--- src/rtl/uart_tx_param.sv ---
// uart_tx_param: parametrised UART transmitter (start, DATA_BITS payload LSB first,
// optional odd/even parity, 1 or 2 stop bits) with a run-time baud divisor.
// Define UART_TX_BREAK_EN to add the tx_break_i port and the line-break state.
module uart_tx_param #(
   parameter int unsigned CLK_FREQ    = 50,
   parameter int unsigned UART_BPS    = 9600,
   parameter int unsigned DATA_BITS   = 8,
   parameter int unsigned PARITY_MODE = 1,
   parameter int unsigned STOP_BITS   = 1
) (
   input  logic                 clk_i,
   input  logic                 rst_n_i,
   input  logic                 tx_valid_i,
   output logic                 tx_ready_o,
   input  logic [DATA_BITS-1:0] tx_data_i,
   input  logic [15:0]          baud_div_i,
`ifdef UART_TX_BREAK_EN
   input  logic                 tx_break_i,
`endif
   output logic                 tx_busy_o,
   output logic                 tx_done_o,
   output logic                 uart_txd_o
);

   localparam int unsigned BPS_DR    = CLK_FREQ * 1000000 / UART_BPS;
   localparam logic [15:0] BPS_DR_W  = 16'(BPS_DR);
   localparam logic [3:0]  LAST_DATA = 4'(DATA_BITS - 1);
   localparam logic [3:0]  LAST_STOP = 4'(STOP_BITS - 1);

   typedef enum logic [2:0] {
      StIdle, StStart, StData, StParity, StStop
`ifdef UART_TX_BREAK_EN
      , StBreak
`endif
   } state_e;

   state_e               state_q, state_d;
   logic [DATA_BITS-1:0] data_q, data_d, data_sh;
   logic [15:0]          div_q, div_d, div_eff;
   logic [15:0]          cnt_q, cnt_d;
   logic [3:0]           idx_q, idx_d;
   logic                 par_q, par_d;
   logic                 brk_q, brk_d;   // current STOP period is the mark after a break
   logic                 done_q, done_d;
   logic                 txd_q, txd_d;
   logic                 bit_end, accept;

   function automatic logic calc_parity(input logic [DATA_BITS-1:0] d);
      if (PARITY_MODE == 2) return ^d;
      if (PARITY_MODE == 1) return ~^d;
      return 1'b0;
   endfunction

   assign div_eff = (baud_div_i < 16'd2) ? BPS_DR_W : baud_div_i;
   assign bit_end = (cnt_q == div_q - 16'd1);
   assign accept  = tx_valid_i && tx_ready_o;

`ifdef UART_TX_BREAK_EN
   assign tx_ready_o = (state_q == StIdle) && !tx_break_i;
`else
   assign tx_ready_o = (state_q == StIdle);
`endif
   assign tx_busy_o  = (state_q != StIdle);
   assign tx_done_o  = done_q;
   assign uart_txd_o = txd_q;

   // Next-state logic: frame sequencing, baud and bit-index counters
   always_comb begin
      state_d = state_q;
      data_d  = data_q;
      div_d   = div_q;
      par_d   = par_q;
      idx_d   = idx_q;
      brk_d   = brk_q;
      done_d  = 1'b0;
      cnt_d   = bit_end ? 16'd0 : cnt_q + 16'd1;
      unique case (state_q)
         StIdle: begin
            cnt_d = '0;
            idx_d = '0;
            brk_d = 1'b0;
`ifdef UART_TX_BREAK_EN
            if (tx_break_i) begin
               state_d = StBreak;
               div_d   = div_eff;
               brk_d   = 1'b1;
            end else
`endif
            if (accept) begin
               state_d = StStart;
               data_d  = tx_data_i;
               div_d   = div_eff;
               par_d   = calc_parity(tx_data_i);
            end
         end
         StStart: begin
            if (bit_end) begin
               state_d = StData;
               idx_d   = '0;
            end
         end
         StData: begin
            if (bit_end) begin
               if (idx_q == LAST_DATA) begin
                  idx_d   = '0;
                  state_d = (PARITY_MODE != 0) ? StParity : StStop;
               end else begin
                  idx_d = idx_q + 4'd1;
               end
            end
         end
         StParity: begin
            if (bit_end) begin
               state_d = StStop;
               idx_d   = '0;
            end
         end
         StStop: begin
            if (bit_end) begin
               if (idx_q == LAST_STOP) begin
                  state_d = StIdle;
                  idx_d   = '0;
                  done_d  = !brk_q;
               end else begin
                  idx_d = idx_q + 4'd1;
               end
            end
         end
`ifdef UART_TX_BREAK_EN
         StBreak: begin
            cnt_d = '0;
            idx_d = '0;
            if (!tx_break_i) state_d = StStop;
         end
`endif
         default: state_d = StIdle;
      endcase
   end

   // Line level for the state being entered, so uart_txd_o is registered with no lag
   always_comb begin
      data_sh = data_d >> idx_d;
      unique case (state_d)
         StStart:  txd_d = 1'b0;
         StData:   txd_d = data_sh[0];
         StParity: txd_d = par_d;
`ifdef UART_TX_BREAK_EN
         StBreak:  txd_d = 1'b0;
`endif
         default:  txd_d = 1'b1;
      endcase
   end

   // State register with synchronous active-low reset
   always_ff @(posedge clk_i) begin
      if (!rst_n_i) begin
         state_q <= StIdle;
         data_q  <= '0;
         div_q   <= '0;
         cnt_q   <= '0;
         idx_q   <= '0;
         par_q   <= 1'b0;
         brk_q   <= 1'b0;
         done_q  <= 1'b0;
         txd_q   <= 1'b1;
      end else begin
         state_q <= state_d;
         data_q  <= data_d;
         div_q   <= div_d;
         cnt_q   <= cnt_d;
         idx_q   <= idx_d;
         par_q   <= par_d;
         brk_q   <= brk_d;
         done_q  <= done_d;
         txd_q   <= txd_d;
      end
   end

endmodule

--- config.mk ---
export PLATFORM = ihp-sg13g2
export DESIGN_NAME = uart_tx_param
export DESIGN_NICKNAME = d
export VERILOG_FILES = /design/src/rtl/uart_tx_param.sv
export SDC_FILE = /design/constraint.sdc
export NUM_CORES = 1
export LEC_CHECK = 0
export ABC_CLOCK_PERIOD_IN_PS = 2400
export BUFFER_PORTS_ARGS = -buffer_cell sg13g2_buf_2
export CAP_MARGIN = 0
export CORE_AREA = 18 18 122 125
export DETAILED_ROUTE_END_ITERATION = 10
export DIE_AREA = 0 0 140 143
export GPL_TIMING_DRIVEN = 1
export MAX_ROUTING_LAYER = Metal4
export PLACE_DENSITY = 0.74
export SLEW_MARGIN = 20
export SYNTH_ARGS = -nofsm -noshare
export SYNTH_HDL_FRONTEND = slang
export SYNTH_SLANG_ARGS = --single-unit
--- constraint.sdc ---
create_clock -name clk_i -period 2.4 [get_ports clk_i]
set_input_delay 0.36 -clock clk_i [delete_from_list [all_inputs] [get_ports clk_i]]
set_output_delay 0.36 -clock clk_i [all_outputs]
set_load 0.01 [all_outputs]
Yosys cells after proc, flatten, opt, wreduce, memory -nomap -nowiden
Index checks and enable logic that the tools add are counted.
{ "word_totals": {"reg_bits": 50, "in_bits": 27, "output_inout_bits": 4, "elab_cells": 52} }
{ "op_classes": {"muxes": 20, "addsub": 3, "order_cmp": 1, "eq_ne": 9, "bitwise": 1, "shift": 1, "n_reduce_logical": 9} }
{ "ops": {"columns": ["cell", "n"], "rows": [
  ["$mux 3", 7],
  ["$mux 4", 5],
  ["$add 16x1->16 const B", 1],
  ["$eq 16x16->1", 1],
  ["$lt 16x2->1 const B", 1],
  ["$mux 16", 1],
  ["$mux 8", 2],
  ["$pmux 4 s4", 1],
  ["$sub 16x1->16 const B", 1],
  ["$pmux 3 s5", 1],
  ["$eq 3x2->1 const B", 4],
  ["$reduce_xnor 8->1", 1],
  ["$shr 8x4->1", 1],
  ["$eq 3x1->1 const B", 2],
  ["$add 4x1->4 const B", 1],
  ["$eq 4x3->1 const B", 1],
  ["$logic_not 4->1", 1],
  ["$reduce_and 4->1", 1],
  ["$eq 3x3->1 const B", 1],
  ["$logic_not 3->1", 1],
  ["$pmux 1 s3", 1],
  ["$reduce_bool 3->1", 1],
  ["$reduce_or 3->1", 1],
  ["$mux 1", 2],
  ["other kinds (4)", 4]
]} }

Longest topological paths before layout
Gate-level depths: netlist of run 1.
{ "logic_depth": {"depth_word": 6, "mapped_depth": 13, "ltp_nobuf": 11} }

Worst setup path after synthesis of run 1
OpenSTA, ideal clock, no wires.
{ "synth_path": {"kind": "reg-to-reg", "start": "register div_q[0]", "end": "register txd_q, in the netlist uart_txd_o", "required_time_ns": 2.273, "setup_time_ns": 0.127, "synth_period_minus_slack_ns": 1.999, "arrival_time_ns": 1.872, "slack_ns": 0.401, "stages_incl_launch_ff": 14, "cell_sequence": "dfrbpq_1 -> buf_8 -> nor4_2 -> nand3b_1 -> mux2_1 -> a21oi_2 -> nor4_2 -> nand4_1 -> a22oi_1 -> buf_4 -> mux2_1 -> a221oi_1 -> nand3_1 -> a22oi_1"} }
{ "synth_via": {"elab_chain_len": 6} }
{ "synth_lines": {"columns": ["element", "line_no", "text"], "rows": [
  ["start, declared", "39", "logic [15:0] div_q, div_d, div_eff;"],
  ["start signal, assigned", "169", "div_q <= div_d;"],
  ["$sub 16x1->16 (*)", "55", "assign bit_end = (cnt_q == div_q - 16'd1);"],
  ["$eq 16x16->1 (*)", "55", null],
  ["$mux 4, or another cell as far along", "103", "if (bit_end) begin"],
  ["$pmux 4 s4 or $pmux 3 s5 (tied branches)", "77", "unique case (state_q)"],
  ["$shr 8x4->1, or another cell as far along", "142", "data_sh = data_d >> idx_d;"],
  ["$pmux 1 s3 (*)", "143", "unique case (state_d)"],
  ["end signal, assigned", "175", "txd_q <= txd_d;"],
  ["end, declared", "45", "logic txd_q, txd_d;"]
]} }
Mark *: on every way between the ends. The rest lies on a longest branch, timed or not.
A chain may end at the register's enable or synchronous reset.

Final worst setup path of run 1
{ "layout_path": {"start": "register div_q[1]", "end": "register txd_q, in the netlist uart_txd_o"} }
The elaborated chain is that of the path after synthesis.

==> results.json, run 1 <==
{
  "clk_latency_ns": 0.23,
  "drtIter0Drc": 214,
  "cts_max_path_buffers": 2,
  "drv_fanout": 0,
  "finClkSkew_ns": 0.00400,
  "path_max_fanout": 8,
  "rsz0062_at_grt": "false",
  "die_area_mm2": 0.0200,
  "syn_inst": 388,
  "drt_first_pass_iters": 5,
  "cts_buffers": 9,
  "viasPerCell": 5.65,
  "maxSlewHeadroom": 0.881,
  "routed_wirelength_um": 9720,
  "ys_seq_area_frac": 0.426,
  "pwr_density_cell_mw_per_mm2": 260,
  "vias": 2729,
  "ios": 31,
  "core-area_mm2": 0.0110,
  "crit_required_ns": 2.51,
  "cap_violations": 0,
  "die_h_um": 143,
  "cts.sinks": 50,
  "wl_metal2_um": 5310,
  "tightest_slew_ns": 0.297,
  "finalNetCount": 506,
  "finalSetupViolations": 0,
  "clock-root-buffer": "buf_4",
  "grt.overflow.total": 0,
  "antenna_found_initial": 0,
  "synth_top_area_frac": 0.426,
  "cp-end-kind": "register",
  "drt.antenna.violating_nets": 0,
  "fin_setup_tns_ns": 0,
  "r2r_slack_ns": 0.18,
  "period_minus_slack_ns": 2.22,
  "status": "completed",
  "areaGrowthSynthToFinish_pct": 13.3,
  "globalplace.congestion": 0.619,
  "whs_ns": 0.298,
  "ys_warn_count": 1,
  "portBuffers": 30,
  "post-route-drc-count": 0,
  "yosys-top-cells-area": "dfrbpq_1 43%, a21oi_1 7.3%, nand2_1 6.4%",
  "cts_max_level": 3,
  "crit_type": "register to register",
  "power.total_mw": 1.69,
  "p_leak_nw": 290,
  "synth_top_area_cell": "dfrbpq_1",
  "grt.total_usage": 0.100,
  "wl_per_cell_um": 20.1,
  "wl_metal3_um": 4240,
  "cts.clk_slew.worst_paths_ns": 0.05,
  "nWellTaps": 0,
  "cp.arrival_ns": 2.33,
  "grt_pass1_wl_um": 16400,
  "avgSynthCellArea_um2": 14.8,
  "ir_worst_vdd_v": 0.00620,
  "syn_area_mm2": 0.00574,
  "fin_util": 0.593,
  "final-hold-violation-count": 0,
  "synthFlopType": "dfrbpq_1",
  "grt_max_degree": 9,
  "fp-row-count": 28,
  "crit_path_start_kind": "register",
  "dr.max_layer_used": "Metal4",
  "dpl.hpwl_um": 7810,
  "cts-hold-fix-buffers": 0,
  "drv_slew": 0,
  "diodes": 0,
  "start_util": 0.523,
  "layout-drive-gt1-share": 0.108,
  "metal4_length_um": 170,
  "die-width_um": 140,
  "post-route-period-util": 0.923,
  "cts_tree": "done",
  "synth.distinct_cells": 35,
  "clock.fmax_mhz": 451,
  "min_path_type": "input port to register",
  "ys_ff_latch": 50,
  "grt_pass1_vias": 2834
}
-- worst paths after layout --
path,startpoint,endpoint,depth (start not counted)
min,baud_div_i[8],div_q[8]$_SDFFE_PN0P_,3
max,div_q[1]$_SDFFE_PN0P_,uart_txd_o$_SDFF_PN1_,12
min reg2reg,data_q[7]$_SDFF_PN0_,data_q[7]$_SDFF_PN0_,2
max reg2reg,div_q[1]$_SDFFE_PN0P_,uart_txd_o$_SDFF_PN1_,12
-- logic make-up after synthesis --
logic type / share of synthesized area
other: 0.00126
and+or+nand+nor: 0.304
buffers and inverters: 0.0496
muxes: 0.0190
xor gates and xnor gates: 0.0859
DFF: 0.426
AOI/OAI and AO/OA: 0.114
-- through the flow --
stage	instances	instance area [um^2]	setup WS [ns]
finish	483	6510	0.184
global route	483	6510	0.00632
CTS	481	6490	0.131
detailed placement	466	6330	0.142
global placement	466	6330	0.230
floorplan	437	6100	0.401
-- final cells by class --
type / count / area [um^2]
inverter: 21 / 114
tie: 50 / 363
multi-input combinational: 298 / 3000
sequential: 50 / 2450
timing repair buffer: 49 / 414
clock inverter: 6 / 32.7
clock buffer: 9 / 131
fill: 657 / 4470
-- placed cells by master (no fill, tap or decap), drive strengths merged, types with 12 or more instances in the layout --
cell type | netlist | routed
tiehi | 1 | 50
nor2 | 38 | 38
dfrbpq | 50 | 50
buf | 18 | 58
o21ai | 14 | 14
nand2b | 12 | 12
nand2 | 54 | 54
inv | 21 | 27
and2 | 12 | 12
nand3 | 15 | 15
xnor2 | 25 | 25
a21oi | 47 | 47
-- power by group --
group / internal, mW / switching, mW
clock network: 0.146 / 0.187
logic: 0.0771 / 0.100
registers: 1.16 / 0.0223
-- per-layer routing --
| layer | vias to the layer above | track usage |
|---|---|---|
| Metal1 | 1497 | - |
| Metal5 | - | - |
| Metal2 | 1196 | 0.192 |
| Metal3 | 36 | 0.106 |
| Metal4 | 0 | 0 |
-- critical path, cell delays in order (launching register included) --
cell and delay [ns]:
dfrbpq_1 0.24, nor4_2 0.30, nand3b_1 0.21, mux2_1 0.19, a21oi_2 0.07, nor4_2 0.21
nand4_1 0.15, a22oi_1 0.17, buf_2 0.14, mux2_1 0.17, a21oi_1 0.08, a21oi_1 0.08
a22oi_1 0.08
-- repair_timing --
| item | 4_1_cts | 5_1_grt |
|---|---|---|
| endpoints found under the setup margin | 0 | 1 |
| gates resized for setup | 0 | 1 |
| setup buffers | 0 | 2 |
-- registers in the layout (all words and copies together) (netlist names) --
register / cells
cnt_q: 16
data_q: 8
div_q: 16
idx_q: 4
par_q: 1
state_q: 3
tx_done_o: 1
uart_txd_o: 1
-- synthesized netlist by cell type, types with 3 or more instances --
| cell type | number |
|---|---|
| xnor2_1 | 25 |
| nand2b_1 | 11 |
| nand4_1 | 9 |
| nand3_1 | 15 |
| dfrbpq_1 | 50 |
| nor3_1 | 5 |
| and2_1 | 10 |
| nor4_1 | 7 |
| nor4_2 | 3 |
| nor2_1 | 38 |
| or4_1 | 7 |
| or2_1 | 3 |
| buf_1 | 13 |
| o21ai_1 | 14 |
| xor2_1 | 9 |
| buf_4 | 3 |
| nor2b_1 | 5 |
| a21oi_1 | 46 |
| nand2_2 | 3 |
| inv_1 | 21 |
| nand2_1 | 51 |
| a22oi_1 | 4 |
| nand3b_1 | 10 |
| mux2_1 | 6 |
| and3_1 | 6 |
Note: power is estimated with default switching activity, not from simulation.
==> inputs of run 2 (changes only) <==
==> constraint.sdc (replaced) <==
create_clock -name clk_i -period 2.4 [get_ports clk_i]
set_input_delay 0.12 -clock clk_i [delete_from_list [all_inputs] [get_ports clk_i]]
set_output_delay 0.12 -clock clk_i [all_outputs]
set_load 0.01 [all_outputs]
==> results.json, run 2 (synthesis results as in run 1) <==
{
  "dpl.hpwl_um": 7830,
  "antenna_found_initial": 0,
  "fp-row-count": 28,
  "grt.overflow.total": 0,
  "diodes": 0,
  "areaGrowthSynthToFinish_pct": 13.3,
  "final_common_cell": "nand2_1",
  "crit_type": "register to register",
  "clock.fmax_mhz": 448,
  "drt.antenna.violating_nets": 0,
  "cts.clk_slew.worst_paths_ns": 0.05,
  "cts_max_path_buffers": 2,
  "nWellTaps": 0,
  "grt.total_usage": 0.0995,
  "drt_first_pass_iters": 4,
  "routed_wirelength_um": 9770,
  "final_cell_count_no_fill": 483,
  "fin_setup_tns_ns": 0,
  "place_inst": 466,
  "vias": 2772,
  "drv_fanout": 0,
  "start_util": 0.523,
  "period_minus_slack_ns": 2.23,
  "die_h_um": 143,
  "postPlaceCellArea_mm2": 0.00633,
  "globalplace.congestion": 0.619,
  "final_cell_mix": "51 x nand2_1, 50 x tiehi, 49 x dfrbpq_1",
  "clock-root-buffer": "buf_4",
  "portBuffers": 30,
  "wl_per_cell_um": 20.2,
  "ir_worst_vdd_v": 0.00385,
  "viasPerCell": 5.74,
  "p_leak_nw": 296,
  "cap_violations": 0,
  "die_area_mm2": 0.0200,
  "pwr_density_cell_mw_per_mm2": 260,
  "cts-hold-fix-buffers": 0,
  "cts_tree": "done",
  "maxSlewHeadroom": 0.879,
  "post-route-period-util": 0.930,
  "rsz0062_at_grt": "false",
  "drtIter0Drc": 164,
  "tightest_slew_ns": 0.304,
  "finClkSkew_ns": 0.00429,
  "clk_latency_ns": 0.24,
  "core-area_mm2": 0.0110,
  "grt_pass1_vias": 2827,
  "ios": 31,
  "cts.sinks": 50,
  "whs_ns": 0.0586,
  "cp.arrival_ns": 2.34,
  "crit_required_ns": 2.51,
  "cts_max_level": 3,
  "layout_top_registers": "cnt_q (16), div_q (16), data_q (8)",
  "finalSetupViolations": 0,
  "finalInstanceArea_mm2": 0.00651,
  "status": "completed",
  "grt_max_degree": 9,
  "layout-drive-gt1-share": 0.112,
  "die-width_um": 140,
  "grt_pass1_wl_um": 16300,
  "min_path_type": "input port to register",
  "drv_slew": 0,
  "fillers": 624,
  "post-route-drc-count": 0,
  "cts_buffers": 9,
  "crit_path_start_kind": "register",
  "finalNetCount": 506,
  "cp-end-kind": "register",
  "final-hold-violation-count": 0,
  "path_max_fanout": 8
}
## run 2: cell count changes in the layout (fill, tap and decap cells not counted)
cell      change
buf_1         -1
buf_2         +1
dfrbpq_1      -1
dfrbpq_2      +1
## run 2: area by class of cell
class                      instances  area, um^2  area share
timing repair buffer              49         415      0.0638
multi-input combinational        298        3000       0.461
tie                               50         363      0.0557
clock buffer                       9         131      0.0201
inverter                          21         114      0.0176
clock inverter                     6        32.7     0.00502
sequential                        50        2450       0.377
## run 2: path summary, 6_finish.rpt
kind | start | endpoint | slack (ns) | cells after the start
hold reg to reg | data_q[7]$_SDFF_PN0_ | data_q[7]$_SDFF_PN0_ | 0.30 | 2
hold / removal | baud_div_i[2] | div_q[2]$_SDFFE_PN0P_ | 0.06 | 3
setup reg to reg | div_q[0]$_SDFFE_PN0P_ | uart_txd_o$_SDFF_PN1_ | 0.17 | 12
setup / recovery | div_q[0]$_SDFFE_PN0P_ | uart_txd_o$_SDFF_PN1_ | 0.17 | 12
## run 2: per-layer routing
metal	track usage	share of wire	up-vias	wire, um
Metal5	-	0	-	0
Metal4	0	0.028	0	271
Metal3	0.106	0.43	61	4220
Metal2	0.190	0.54	1219	5280
Metal1	-	-	1492	-
## run 2: worst max-delay path: stages (launching register included)
cell and delay [ns]:
dfrbpq_2 0.23, nor4_2 0.30, xnor2_1 0.16, nand3b_1 0.11
or4_1 0.21, nor4_2 0.21, nand4_1 0.15, a22oi_1 0.17
buf_2 0.15, mux2_1 0.17, a21oi_1 0.09, a21oi_1 0.08
a22oi_1 0.07
## run 2: where the power goes
group	internal, mW	total (mW)	switching [mW]
clock network	0.146	0.335	0.189
registers	1.16	1.18	0.0224
logic	0.0785	0.179	0.101
## run 2: stage by stage
| stage | utilization | setup slack (ns) | total power, mW |
|---|---|---|---|
| floorplan | - | 0.401 | 1.32 |
| global placement | 0.577 | 0.229 | 1.36 |
| detailed placement | 0.577 | 0.100 | 1.37 |
| CTS | 0.591 | 0.0855 | 1.70 |
| global route | 0.593 | 0.0149 | 1.76 |
| finish | 0.593 | 0.167 | 1.69 |
## run 2: timing repair
item                                    in CTS  in global routing
setup buffers                                0                  2
endpoints found under the setup margin       0                  1
gates resized for setup                      0                  2
==> inputs of run 3 (changes only) <==
CORE_AREA = 18 18 148 151   (was 18 18 122 125)
DIE_AREA = 0 0 166 169   (was 0 0 140 143)
PLACE_DENSITY = not set   (was 0.74)
==> results.json, run 3 (synthesis results as in run 1) <==
{
  "cts.sinks": 50,
  "pre_cts_ws_ns": 0.117,
  "finalNetCount": 508,
  "tightest_slew_ns": 0.380,
  "fin_setup_tns_ns": 0,
  "final_cell_count_no_fill": 485,
  "grt.total_usage": 0.0738,
  "cp.arrival_ns": 2.33,
  "drv_slew": 0,
  "drv_fanout": 0,
  "period_minus_slack_ns": 2.22,
  "final_common_cell": "nand2_1",
  "maxSlewHeadroom": 0.848,
  "portBuffers": 30,
  "crit_required_ns": 2.52,
  "cp-end-kind": "register",
  "crit_type": "register to register",
  "cts_max_path_buffers": 2,
  "drt.antenna.violating_nets": 0,
  "antenna_found_initial": 0,
  "cts.clk_slew.worst_paths_ns": 0.05,
  "pwr_density_cell_mw_per_mm2": 261,
  "whs_ns": 0.0507,
  "final_cell_mix": "51 x nand2_1, 50 x tiehi, 47 x dfrbpq_1",
  "p_seq_frac": 0.693,
  "r2r_slack_ns": 0.18,
  "grt.overflow.total": 0,
  "post-route-period-util": 0.924,
  "diodes": 0,
  "layout-drive-gt1-share": 0.115,
  "post-route-drc-count": 0,
  "path_max_fanout": 6,
  "hold-path-endpoint": "div_q[11]$_SDFFE_PN0P_",
  "start_util": 0.345,
  "power.total_mw": 1.70,
  "crit_path_start_kind": "register",
  "cts_max_level": 3,
  "switching_share": 0.188,
  "globalplace.congestion": 0.634,
  "wl_per_cell_um": 21.3,
  "hold_depth": 3,
  "ios": 31,
  "dpl.hpwl_um": 8150,
  "die_area_mm2": 0.0281,
  "holdCritStartpoint": "baud_div_i[11]",
  "grt_pass1_wl_um": 17200,
  "rsz0062_at_grt": "false",
  "status": "completed",
  "clkPwrFrac": 0.200,
  "finalInstanceArea_mm2": 0.00653,
  "reg2reg_depth": 13,
  "drtIter0Drc": 169,
  "core-area_mm2": 0.0167,
  "rr_endpoint": "uart_txd_o$_SDFF_PN1_",
  "place_inst": 466,
  "finClkSkew_ns": 0.00355,
  "grt_pass1_vias": 2789,
  "p_switching_uw": 320,
  "min_path_type": "input port to register",
  "cap_violations": 0,
  "fin_util": 0.392,
  "pwr-share-comb": 0.107,
  "cts_tree": "done",
  "p_leak_nw": 655,
  "clk_latency_ns": 0.24,
  "finalSetupViolations": 0,
  "rr_startpoint": "div_q[3]$_SDFFE_PN0P_",
  "viasPerCell": 5.75,
  "final-hold-violation-count": 0,
  "layout_top_registers": "cnt_q (16), div_q (16), data_q (8)",
  "fp-row-count": 34,
  "die_h_um": 169,
  "cts_buffers": 9,
  "internal_power_mw": 1.38,
  "areaGrowthSynthToFinish_pct": 13.6,
  "slowest_stage": "nor4_2",
  "path_cells": "nor4_2, buf_1, and3_1, nand2_2, mux2_1, or4_1, and2_2, a22oi_1, buf_2, mux2_1, a21oi_1, a21oi_1, a22oi_1",
  "postPlaceCellArea_mm2": 0.00633,
  "die-width_um": 166,
  "routed_wirelength_um": 10300,
  "clock-root-buffer": "buf_4",
  "drt_first_pass_iters": 4,
  "vias": 2788,
  "max_stage_delay_ns": 0.27,
  "grt_max_degree": 9,
  "nWellTaps": 0,
  "setup_slack_ns": 0.182,
  "clock.fmax_mhz": 451,
  "ir_worst_vdd_v": 0.00275
}
-- run 3: layout make-up --
| class | instances | area, um^2 |
|---|---|---|
| fillers | 1061 | 10100 |
| multi-input cells | 298 | 3000 |
| flip-flops and latches | 50 | 2450 |
| repair buffers | 51 | 430 |
| tie cells | 50 | 363 |
| clock buffers | 9 | 131 |
| inverters | 21 | 114 |
| clock inverters | 6 | 32.7 |
-- run 3: timing repair --
item / 4_1_cts / 5_1_grt
gates resized for setup: 0 / 4
endpoints found under the setup margin: 0 / 1
setup buffers: 0 / 4
hold buffers: 0 / 0
-- run 3: critical path: cells and delay by family (launching register included) --
kind	cells	cell delay (ns)
AO/OA/AOI/OAI	4	0.39
buffers and inverters	2	0.29
flip-flops	1	0.22
multiplexers	2	0.30
AND/OR/NAND/NOR	5	0.89
-- run 3: worst max path at each step --
stage,startpoint,endpoint,slack (ns)
after floorplan,div_q[0]$_SDFFE_PN0P_,uart_txd_o$_SDFF_PN1_,0.40
after global placement,div_q[0]$_SDFFE_PN0P_,uart_txd_o$_SDFF_PN1_,0.21
after detailed placement,div_q[0]$_SDFFE_PN0P_,uart_txd_o$_SDFF_PN1_,0.12
after CTS,div_q[0]$_SDFFE_PN0P_,uart_txd_o$_SDFF_PN1_,0.09
after global routing,div_q[3]$_SDFFE_PN0P_,uart_txd_o$_SDFF_PN1_,0.006
final,div_q[3]$_SDFFE_PN0P_,uart_txd_o$_SDFF_PN1_,0.18
-- run 3: per-layer routing --
layer | vias to the layer above | global-route usage | share of wire | routed length [um]
Metal1 | 1494 | - | - | -
Metal2 | 1227 | 0.147 | 0.56 | 5800
Metal3 | 67 | 0.0745 | 0.41 | 4190
Metal4 | 0 | 0 | 0.032 | 332
Metal5 | - | - | 0 | 0
-- run 3: power groups by stage --
| stage | combinational [mW] | clock, mW | sequential (mW) |
|---|---|---|---|
| floorplan | 0.131 | 0 | 1.19 |
| global placement | 0.174 | 0 | 1.19 |
| detailed placement | 0.176 | 0 | 1.19 |
| CTS | 0.177 | 0.357 | 1.18 |
| global route | 0.206 | 0.390 | 1.18 |
| finish | 0.182 | 0.341 | 1.18 |
